[src/rtl/cpu_pkg.sv]
// Shared types and constants for the CPU front end.
// The fetch state machine and the IF/ID register both import this package.
package cpu_pkg;

    typedef enum logic [1:0] {
        BOOT = 2'd0,
        RUN  = 2'd1,
        HALT = 2'd2
    } fetch_state_t;

    localparam int              DEFAULT_ADDR_W    = 15;
    localparam int              DEFAULT_DATA_W    = 32;
    localparam logic [31:0]     DEFAULT_NOP_INSTR = 32'h0000_0013;
    localparam int              PC_STEP           = 4;

endpackage

[src/rtl/if_id_reg.sv]
// IF/ID pipeline register: load, hold or flush, with a NOP placed in the
// instruction slot whenever the entry is not valid.
module if_id_reg
    import cpu_pkg::*;
#(
    parameter int                ADDR_W    = DEFAULT_ADDR_W,
    parameter int                DATA_W    = DEFAULT_DATA_W,
    parameter logic [DATA_W-1:0] NOP_INSTR = DEFAULT_NOP_INSTR
) (
    input  logic              clk,
    input  logic              rst_n,
    input  logic              load,
    input  logic              flush,
    input  logic [DATA_W-1:0] instr_in,
    input  logic [ADDR_W-1:0] pc_in,
    output logic              valid,
    output logic [DATA_W-1:0] instr,
    output logic [ADDR_W-1:0] pc
);

    // Flush wins over load; the pc field is kept on flush so only valid/instr change.
    always_ff @(posedge clk or negedge rst_n) begin
        if (!rst_n) begin
            valid <= 1'b0;
            instr <= NOP_INSTR;
            pc    <= '0;
        end else if (flush) begin
            valid <= 1'b0;
            instr <= NOP_INSTR;
        end else if (load) begin
            valid <= 1'b1;
            instr <= instr_in;
            pc    <= pc_in;
        end
    end

endmodule

[src/rtl/fetch_unit.sv]
// Instruction-fetch stage: owns the PC, addresses instruction memory and feeds
// the IF/ID register, with stall, redirect, halt and misaligned-redirect fault.
module fetch_unit
    import cpu_pkg::*;
#(
    parameter int                ADDR_W    = DEFAULT_ADDR_W,
    parameter int                DATA_W    = DEFAULT_DATA_W,
    parameter logic [ADDR_W-1:0] RESET_PC  = '0,
    parameter logic [DATA_W-1:0] NOP_INSTR = DEFAULT_NOP_INSTR
) (
    input  logic              clk,
    input  logic              rst_n,
    output logic [ADDR_W-1:0] imem_addr,
    input  logic [DATA_W-1:0] imem_rdata,
    input  logic              id_ready,
    output logic              id_valid,
    output logic [DATA_W-1:0] id_instr,
    output logic [ADDR_W-1:0] id_pc,
    input  logic              redirect_valid,
    input  logic [ADDR_W-1:0] redirect_pc,
    input  logic              halt_req,
    output logic              halted,
    output logic              fetch_fault
);

    fetch_state_t      state, state_next;
    logic [ADDR_W-1:0] pc, pc_next;
    logic              load, flush, fault_set, advance;

    assign imem_addr = pc;
    assign halted    = (state == HALT);
    assign advance   = !id_valid || id_ready;

    always_ff @(posedge clk or negedge rst_n) begin
        if (!rst_n) begin
            state       <= BOOT;
            pc          <= RESET_PC;
            fetch_fault <= 1'b0;
        end else begin
            state <= state_next;
            pc    <= pc_next;
            if (fault_set)
                fetch_fault <= 1'b1;
        end
    end

    // Priority: misaligned redirect, aligned redirect, halt, advance, stall.
    always_comb begin
        state_next = state;
        pc_next    = pc;
        load       = 1'b0;
        flush      = 1'b0;
        fault_set  = 1'b0;
        case (state)
            BOOT: begin
                state_next = RUN;
            end
            RUN: begin
                if (redirect_valid && (redirect_pc[1:0] != 2'b00)) begin
                    fault_set  = 1'b1;
                    flush      = 1'b1;
                    state_next = HALT;
                end else if (redirect_valid) begin
                    pc_next = redirect_pc;
                    flush   = 1'b1;
                end else if (halt_req) begin
                    state_next = HALT;
                    flush      = advance;
                end else if (advance) begin
                    load    = 1'b1;
                    pc_next = pc + ADDR_W'(PC_STEP);
                end
            end
            HALT: begin
                // A held entry leaves once the decoder takes it; nothing new arrives.
                flush = advance;
            end
            default: begin
                state_next = BOOT;
            end
        endcase
    end

    if_id_reg #(
        .ADDR_W    (ADDR_W),
        .DATA_W    (DATA_W),
        .NOP_INSTR (NOP_INSTR)
    ) u_if_id (
        .clk      (clk),
        .rst_n    (rst_n),
        .load     (load),
        .flush    (flush),
        .instr_in (imem_rdata),
        .pc_in    (pc),
        .valid    (id_valid),
        .instr    (id_instr),
        .pc       (id_pc)
    );

endmodule

[config.mk]
export PLATFORM = ihp-sg13g2
export DESIGN_NAME = fetch_unit
export DESIGN_NICKNAME = d
export VERILOG_FILES = /design/src/rtl/cpu_pkg.sv /design/src/rtl/if_id_reg.sv /design/src/rtl/fetch_unit.sv
export SDC_FILE = /design/constraint.sdc
export NUM_CORES = 1
export LEC_CHECK = 0
export BUFFER_PORTS_ARGS = -buffer_cell sg13g2_buf_2
export CORE_AREA = 18 18 159 162
export CTS_BUF_LIST = sg13g2_buf_8
export CTS_CLUSTER_DIAMETER = 200
export DETAILED_ROUTE_END_ITERATION = 8
export DIE_AREA = 0 0 177 180
export PLACE_DENSITY = 0.53
export SYNTH_ARGS = -nofsm -noshare
export SYNTH_HDL_FRONTEND = slang
export SYNTH_SLANG_ARGS = --single-unit
[constraint.sdc]
create_clock -name clk -period 1.4 [get_ports clk]
set_input_delay 0.07 -clock clk [delete_from_list [all_inputs] [get_ports clk]]
set_output_delay 0.07 -clock clk [all_outputs]
set_load 0.005 [all_outputs]
==> key figures, run 1 <==
Outcome
  • Outcome: complete, but fails checks
  • Violated checks: fanout limit

Clocking
  • TritonCTS Sinks: 66
  • Max Root-Sink Buffers: 2
  • Root buf cell: buf_8
  • CTS tree: built
  • Worst-Skew Late Latency: 0.23 ns
  • CTS buffer count: 17
  • CTS H-Tree Depth: 4
  • Clock slew at reported path FFs: 0.03 ns

STA
  • Fin Setup TNS: 0 ns
  • Final hold vios: 0
  • Max-fanout violation count: 1
  • Post-route clock period utilization: 86.9%
  • Final setup margin: 0.183 ns
  • F_max: 822 MHz
  • Max Slew Vio Count: 0
  • Min Tclk post-route: 1.22 ns
  • RSZ-0062 raised after global routing: no
  • Final number of setup-violating endpoints: 0
  • Worst Tran Pin Value: 0.387 ns
  • Clock skew: 0.00308 ns
  • Min Hold Slack: 0.0108 ns
  • Worst relative slew slack: 84.6%

Route
  • DRT Pass-1 Iters: 4
  • Drt drc: 0
  • Vias per inst: 5.48
  • DR vias: 2842
  • ANT nets after route: 0
  • Routed wire length: 13.7 mm
  • DRT iter0 DRCs: 117
  • Post-DR wirelength/cell: 26.3 µm

Floorplanning
  • Ports: 117
  • Die Y: 180 µm
  • Tap cells: 0
  • Starting Density: 28.8%
  • Die Span X: 177 µm
  • Die area: 0.0319 mm²
  • Row count: 37
  • Core Area: 0.0197 mm²

Power
  • Reg power frac: 53.5%
  • Sw Ratio: 25.1%
  • Total power draw: 6.72 mW
  • Sw power: 1.68 mW
  • Leak: 788 nW
  • PwrDens: 862 mW/mm²
  • Combinational share of power: 24.4%
  • Power share of the clock group: 22.1%
  • Internal cell power: 5.03 mW
  • Max rail drop VDD: 5.36 mV

Global route
  • Gr ovfl total: 0
  • Initial antenna violation count: 0
  • Largest net degree at the start of global routing: 17
  • First-pass GRT wire length: 21.1 mm
  • Vias in the first global route: 3049
  • Gr usage total: 5.95%

Critical path
  • Required @ worst endpoint: 1.51 ns
  • Crit. path cell count: 5
  • Critical path's top delay family: simple AND/OR/NAND/NOR gates
  • WP data arrival: 1.33 ns
  • Critical path capture point type: flop
  • CP Cell Sequence: nand2b_2 -> nor4_2 -> buf_8 -> nand2b_1 -> and4_1
  • Critical path type: reg -> reg
  • Max FO, Critical Path: 8
  • CP max stage cell: nor4_2
  • WP buf/inv: 1
  • Worst path max stage delay: 0.34 ns
  • R2R depth: 5
  • Worst setup SP type: flop

Synth
  • Cell taking the most area after synthesis: dfrbpq_1
  • Syn Std Cell Area: 0.00567 mm²
  • Sequential element share of the synthesized area: 57.0%
  • Syn_area_per_cell: 17.7 µm²
  • Synth area leaders: dfrbpq_1 (57%), o21ai_1 (9.6%), inv_1 (3.9%), nand2_2 (3.6%), mux2_1 (3.2%)
  • Library cells used by synthesis: 29
  • Cells after synthesis: 321
  • Syn Nets: 373
  • Post-synth top area share: 57.0%
  • Synth warnings: 1
  • Synth Register Bits: 66

Place
  • Placed insts: 463
  • Dpl hpwl: 10.7 mm
  • Global placer's final weighted congestion: 0.520
  • Dpl ws: 0.130 ns
  • Port bufs: 116

Run
  • Maxcap violations: 0

Worst hold path
  • Hold Crit Depth: 3
  • Hold crit path type: in -> reg

Final layout
  • Share of cells above drive strength 1: 32.2%
  • Area growth syn-to-layout: 37.3%
  • Non-Filler Instances: 519
  • # nets final: 559
  • Fillers: 1254
  • Inserted Diodes: 0
## metrics by stage
stage | utilization (%) | cell area (µm²)
floorplan | - | 5670
global placement | 35.1 | 6900
detailed placement | 35.1 | 6900
CTS | 39.4 | 7740
global route | 39.6 | 7790
finish | 39.6 | 7790
## path summary, 6_finish.rpt
path	from	to	slack (ns)
worst max-delay path	state[1]	imem_addr[13]	0.18
worst max register to register	state[1]	imem_addr[13]	0.18
worst min register to register	u_if_id.pc[13]	u_if_id.pc[13]	0.29
max in group asynchronous	rst_n	u_if_id.instr[0]	0.91
min in group asynchronous	rst_n	u_if_id.instr[16]	0.10
worst min-delay path	imem_rdata[17]	u_if_id.instr[17]	0.01
## area by class of cell
class | instances | area [µm²] | share of cell area (%)
inverters | 41 | 223 | 2.87
flip-flops and latches | 66 | 3230 | 41.5
multi-input cells | 196 | 2000 | 25.7
clock buffers | 17 | 401 | 5.15
clock inverters | 14 | 76.2 | 0.979
repair buffers | 185 | 1850 | 23.8
## worst register-to-register path, delay by kind of cell, from the launching register on
kind	cells	stage delay, ns
buffers and inverters	1	0.18
DFF	1	0.23
and+or+nand+nor	4	0.70
## synth_stat cells
cell and instances:
o21ai_1 60, nor2_1 6, nor3_1 2, nand3b_1 1
or2_1 6, nand2b_1 7, buf_1 4, buf_2 8
nand2_1 24, a22oi_1 9, a221oi_1 1, or4_1 10
dfrbpq_1 66, nand2_2 19, nand2b_2 2, and4_1 3
a21oi_1 2, and3_1 2, nand3_1 12, a21o_1 2
mux2_1 10, inv_1 41, nor2b_2 1, nand4_1 4
buf_8 3, nor3_2 1, nor4_2 1, buf_4 3
nor2b_1 11
## sequential cells by signal (all words and copies together) (netlist names)
name and cells:
u_if_id.instr 32, imem_addr 15, u_if_id.pc 15, state 2
fetch_fault 1, u_if_id.valid 1
## power groups by stage
stage | Sequential, mW | Combinational (mW) | Clock (mW)
after floorplan | 3.59 | 0.820 | 0
after global placement | 3.61 | 1.61 | 0
after detailed placement | 3.62 | 1.63 | 0
after CTS | 3.60 | 1.68 | 1.53
after global routing | 3.66 | 1.85 | 1.61
final | 3.59 | 1.64 | 1.49
## routing by layer
layer / vias to the layer above / global-route usage, % / wire length, µm
Metal4: 2 / 0 / 108
Metal1: 1515 / - / -
Metal2: 1292 / 14.7 / 7430
Metal3: 33 / 9.58 / 6130
Metal5: - / 0 / 6
## repair_timing
action	CTS	global route
endpoints found under the hold margin	22	2
setup buffers	0	1
hold buffers	22	2
setup endpoints to repair	0	1
gates resized for setup	0	0
## cell usage in the layout (no fill, tap or decap), types with 12 or more instances in the layout
master / Yosys / routed
buf_8: 3 / 21
dlygate4sd3_1: 0 / 24
inv_1: 41 / 55
buf_2: 8 / 121
o21ai_1: 60 / 60
nand2_2: 19 / 19
nand2_1: 24 / 24
dfrbpq_1: 66 / 66
nand3_1: 12 / 12
buf_1: 4 / 35
## cells by family (layout without fill, tap and decap cells)
kind of cell	count (synthesis)	in the layout	synth area share, %
and+or+nand+nor	112	112	19.7
DFF	66	66	57.0
buffers and inverters	59	257	7.74
AOI/OAI and AO/OA	74	74	12.3
muxes	10	10	3.20
(Power assumes the default switching activity.)
==> run 2, diff against run 1 <==
- CELL_PAD_IN_SITES_DETAIL_PLACEMENT: unset -> 1
- CELL_PAD_IN_SITES_GLOBAL_PLACEMENT: unset -> 1
- GPL_TIMING_DRIVEN: unset -> 0
- PLACE_DENSITY: 0.53 -> 0.65
==> key figures, run 2 (synthesis results as in run 1) <==
STA
  • Max Slew Vio Count: 0
  • Min Tclk post-route: 1.32 ns
  • Final setup margin: 0.0847 ns
  • Worst Tran Pin Value: 0.260 ns
  • Final hold vios: 0
  • Min Hold Slack: 0.0170 ns
  • Max-fanout violation count: 1
  • Clock skew: 0.00525 ns
  • Final number of setup-violating endpoints: 0
  • F_max: 760 MHz
  • Post-route clock period utilization: 93.9%
  • Fin Setup TNS: 0 ns
  • Worst relative slew slack: 89.6%
  • RSZ-0062 raised after global routing: yes

Final layout
  • Commonest cells after routing, fill and taps aside: buf_2 (130), dfrbpq_1 (66), o21ai_1 (60), inv_1 (55), buf_1 (32)
  • Non-Filler Instances: 530
  • Layout Utilization: 40.3%
  • Post-route cell area: 0.00793 mm²
  • Inserted Diodes: 0
  • Max reg flops: 32
  • Share of cells above drive strength 1: 33.6%
  • Commonest non-fill, non-tap cell in the layout: buf_2
  • # nets final: 570
  • Area growth syn-to-layout: 39.7%
  • Biggest register: u_if_id.instr
  • Fillers: 1391

Place
  • Global placer's final weighted congestion: 0.502
  • Placed insts: 465
  • Port bufs: 116
  • Dpl ws: -0.109 ns
  • Dpl hpwl: 12.1 mm
  • Placed Area: 0.00693 mm²

Power
  • Leak: 738 nW
  • Reg power frac: 52.5%
  • Max rail drop VDD: 6.68 mV
  • Combinational share of power: 25.7%
  • Sw power: 1.80 mW
  • Power share of the clock group: 21.9%
  • PwrDens: 869 mW/mm²
  • Total power draw: 6.89 mW
  • Internal cell power: 5.09 mW
  • Sw Ratio: 26.1%

Route
  • DRT iter0 DRCs: 87
  • Routed wire length: 16.1 mm
  • Drt drc: 0
  • Vias per inst: 5.69
  • DRT Pass-1 Iters: 4
  • ANT nets after route: 0
  • DR vias: 3015
  • Post-DR wirelength/cell: 30.4 µm

Clocking
  • Root buf cell: buf_8
  • Clock slew at reported path FFs: 0.03 ns
  • CTS buffer count: 17
  • CTS tree: built
  • Worst-Skew Late Latency: 0.23 ns
  • Max Root-Sink Buffers: 2
  • CTS H-Tree Depth: 4
  • TritonCTS Sinks: 66

Floorplanning
  • Starting Density: 28.8%
  • Tap cells: 0
  • Die area: 0.0319 mm²
  • Ports: 117
  • Die Y: 180 µm
  • Core Area: 0.0197 mm²
  • Die Span X: 177 µm
  • Row count: 37

Critical path
  • Critical path capture point type: flop
  • FF-to-FF Start: imem_addr[2]
  • Worst setup SP type: flop
  • Required @ worst endpoint: 1.52 ns
  • Worst Setup SP: imem_addr[2]
  • Critical path type: reg -> reg
  • Max FO, Critical Path: 8
  • WP data arrival: 1.43 ns

Global route
  • Largest net degree at the start of global routing: 17
  • Gr ovfl total: 0
  • First-pass GRT wire length: 24.0 mm
  • Vias in the first global route: 3268
  • Initial antenna violation count: 0
  • Gr usage total: 6.88%

Run
  • Maxcap violations: 0

Worst hold path
  • Hold crit path type: in -> reg
  • Worst Hold Launch: imem_rdata[11]

Outcome
  • Outcome: complete, but fails checks
  • Violated checks: fanout limit
==> run 2: critical path, stage by stage, from the launching register on <==
cell      delay [ns]
dfrbpq_1        0.27
and3_1          0.15
buf_2           0.11
nand3_1         0.10
buf_4           0.10
buf_1           0.14
or4_1           0.22
and4_1          0.10
==> run 2: worst paths after layout <==
path                                     end  slack, ns  cells after the start
setup / recovery               imem_addr[14]       0.08                      7
hold reg to reg                u_if_id.pc[4]       0.28                      2
max in group asynchronous     u_if_id.pc[14]       0.48                      5
min in group asynchronous      u_if_id.pc[0]       0.16                      2
hold / removal             u_if_id.instr[11]       0.02                      3
setup reg to reg               imem_addr[14]       0.08                      7
==> run 2: routing by layer <==
metal,up-vias,GRT usage [%],routed length [µm]
Metal5,-,0,0
Metal3,29,10.8,7110
Metal1,1538,-,-
Metal4,0,0,134
Metal2,1448,17.4,8860
==> run 2: final cells by class <==
class                   instances  area, µm²  area share [%]
repair buffers                178       1770            22.4
clock inverters                14       76.2           0.962
flip-flops and latches         66       3230            40.8
clock buffers                  17        401            5.06
inverters                      41        223            2.82
multi-input cells             196       2000            25.3
plain buffers                  18        216            2.72
==> run 2: power groups by stage <==
stage	registers [mW]	logic, mW	clock network (mW)
5_1_grt	3.67	1.98	1.62
3_5_place_dp	3.64	1.71	0
3_3_place_gp	3.63	1.58	0
4_1_cts	3.62	1.78	1.54
6_report	3.61	1.77	1.51
2_1_floorplan	3.59	0.820	0
==> run 2: what timing repair did <==
item / 4_1_cts / 5_1_grt
resized for setup: 1 / 5
cloned: 0 / 0
setup endpoints to repair: 30 / 18
setup buffers: 4 / 3
hold buffers: 25 / 2
pin swaps: 2 / 1
endpoints found under the hold margin: 25 / 2
==> run 3, diff against run 2 <==
- ABC_AREA: unset -> 1
- CORE_AREA: 18 18 159 162 -> 18 18 154 157
- DIE_AREA: 0 0 177 180 -> 0 0 172 175
- PLACE_DENSITY: 0.65 -> 0.66
==> key figures, run 3 <==
Final layout
  • # nets final: 554
  • Layout Utilization: 39.5%
  • Commonest cells after routing, fill and taps aside: buf_2 (122), inv_1 (72), dfrbpq_1 (63), nand2_1 (51), o21ai_1 (45)
  • Inserted Diodes: 0
  • Area growth syn-to-layout: 38.7%
  • Share of cells above drive strength 1: 30.5%
  • Fillers: 1327
  • Commonest non-fill, non-tap cell in the layout: buf_2
  • Max reg flops: 32
  • Post-route cell area: 0.00728 mm²
  • Biggest register: u_if_id.instr
  • Non-Filler Instances: 514

Global route
  • Gr usage total: 6.47%
  • Initial antenna violation count: 0
  • Vias in the first global route: 3030
  • Gr ovfl total: 0
  • Largest net degree at the start of global routing: 17
  • First-pass GRT wire length: 21.3 mm

Route
  • Vias per inst: 5.25
  • Metal4 wire length: 100 µm
  • Metal2 wire length: 7.79 mm
  • Drt drc: 0
  • DR vias: 2701
  • Post-DR wirelength/cell: 27.4 µm
  • Routed wire length: 14.1 mm
  • ANT nets after route: 0
  • Metal3 WL: 6.20 mm
  • DRT iter0 DRCs: 92
  • DRT Pass-1 Iters: 4

STA
  • Worst relative slew slack: 89.8%
  • Final hold vios: 0
  • Final number of setup-violating endpoints: 0
  • Max Slew Vio Count: 0
  • Worst Tran Pin Value: 0.257 ns
  • Clock skew: 0.00286 ns
  • Fin Setup TNS: 0 ns
  • Final setup margin: 0.134 ns
  • Post-route clock period utilization: 90.4%
  • RSZ-0062 raised after global routing: yes
  • F_max: 790 MHz
  • Min Hold Slack: 0.0118 ns
  • Max-fanout violation count: 1
  • Min Tclk post-route: 1.27 ns

Critical path
  • Worst setup SP type: flop
  • FF-to-FF Start: imem_addr[3]
  • Max FO, Critical Path: 4
  • Worst Setup SP: imem_addr[3]
  • Worst R2R Setup Slack: 0.13 ns
  • Critical path capture point type: flop
  • WP data arrival: 1.38 ns
  • Critical Path Sink: imem_addr[14]
  • R2R depth: 10
  • R2R Path End: imem_addr[14]
  • Required @ worst endpoint: 1.51 ns
  • Critical path type: reg -> reg

Clocking
  • TritonCTS Sinks: 66
  • Worst-Skew Late Latency: 0.23 ns
  • Clock slew at reported path FFs: 0.03 ns
  • CTS H-Tree Depth: 4
  • CTS buffer count: 17
  • CTS tree: built
  • Root buf cell: buf_8
  • Max Root-Sink Buffers: 2

Power
  • Leak: 694 nW
  • Reg power frac: 53.8%
  • Sw Ratio: 25.5%
  • Combinational share of power: 24.6%
  • Sw power: 1.77 mW
  • Total power draw: 6.94 mW
  • PwrDens: 954 mW/mm²
  • Max rail drop VDD: 7.82 mV
  • Internal cell power: 5.17 mW
  • Power share of the clock group: 21.7%

Synth
  • Cell taking the most area after synthesis: dfrbpq_1
  • Syn Nets: 371
  • Syn_area_per_cell: 16.4 µm²
  • Library cells used by synthesis: 20
  • Synth area leaders: dfrbpq_1 (62%), o21ai_1 (7.8%), nand2_1 (7.5%), inv_1 (6.2%), a21oi_1 (4.2%)
  • Synth warnings: 1
  • Main synth FF type: dfrbpq_1
  • Cells after synthesis: 319
  • Top cells by count, synth: dfrbpq_1 (66), inv_1 (60), nand2_1 (54)
  • Synth Register Bits: 66
  • Sequential element share of the synthesized area: 61.6%
  • Post-synth top area share: 61.6%
  • Most common cell in the netlist: dfrbpq_1
  • Syn Std Cell Area: 0.00525 mm²

Floorplanning
  • Tap cells: 0
  • Ports: 117
  • Starting Density: 28.5%
  • Die Span X: 172 µm
  • Row count: 36
  • Die area: 0.0301 mm²
  • Core Area: 0.0184 mm²
  • Die Y: 175 µm

Outcome
  • Outcome: complete, but fails checks
  • Violated checks: fanout limit

Run
  • Maxcap violations: 0

Place
  • Port bufs: 115
  • Global placer's final weighted congestion: 0.538
  • Dpl hpwl: 10.9 mm
  • Placed insts: 458
  • Placed Area: 0.00646 mm²
  • Dpl ws: -0.291 ns

Worst hold path
  • Hold crit path type: in -> reg
## run 3: cell types whose count changed after synthesis, sizes merged, moves of 6 or more
cell	delta
inv	+20
nand2b	-7
mux2	-9
nor2	+20
nor2b	-10
a21oi	+22
o21ai	-15
or4	-10
nand2	+11
nand3	-8
or2	-6
## run 3: worst max-delay path, cell delays in order (launching register included)
cell	delay [ns]
dfrbpq_2	0.19
nand3_1	0.15
nor3_2	0.12
nand4_1	0.10
buf_2	0.11
nor3_2	0.12
nand3_1	0.13
nand2_1	0.05
nand3_1	0.07
nand2_1	0.05
nand2_1	0.05
## run 3: cells by family (layout without fill, tap and decap cells)
kind of cell / Yosys count / after routing / synth area share (%)
compound gates: 83 / 83 / 15.0
buf+inv: 74 / 269 / 8.96
simple gates: 95 / 95 / 14.0
flops: 66 / 66 / 61.6
mux: 1 / 1 / 0.346
## run 3: layout make-up
| type | count | area [µm²] | share of cell area, % |
|---|---|---|---|
| sequential | 66 | 3240 | 44.5 |
| clock inverter | 14 | 76.2 | 1.05 |
| buffer | 13 | 138 | 1.89 |
| clock buffer | 17 | 401 | 5.51 |
| multi-input combinational | 179 | 1560 | 21.4 |
| timing repair buffer | 164 | 1530 | 21.0 |
| inverter | 61 | 337 | 4.64 |
## run 3: how the worst min path moves through the flow
stage                               from                end  depth (start not counted)
after floorplan            imem_rdata[0]   u_if_id.instr[0]                          1
after global routing      imem_rdata[20]  u_if_id.instr[20]                          3
after detailed placement   imem_rdata[4]   u_if_id.instr[4]                          2
final                     imem_rdata[25]  u_if_id.instr[25]                          3
after CTS                  imem_rdata[8]   u_if_id.instr[8]                          3
after global placement     imem_rdata[0]   u_if_id.instr[0]                          2
## run 3: repair_timing
action                                  CTS  global route
setup buffers                             8             6
hold buffers                              6             5
endpoints found under the hold margin     6             5
pin swaps                                 5             6
endpoints found under the setup margin   40            52
resized for setup                         7            13
## run 3: power by group through the flow
stage | sequential [mW] | combinational (mW) | clock, mW
after detailed placement | 3.76 | 1.65 | 0
after CTS | 3.74 | 1.71 | 1.54
after global routing | 3.79 | 1.95 | 1.62
after floorplan | 3.72 | 0.728 | 0
final | 3.73 | 1.71 | 1.50
after global placement | 3.74 | 1.57 | 0
## run 3: layer usage
layer	GRT usage, %	part of all wire, %	vias to the layer above
Metal5	0	0	-
Metal4	0	0.71	0
Metal3	10.6	44	21
Metal2	15.8	55	1230
Metal1	-	-	1450
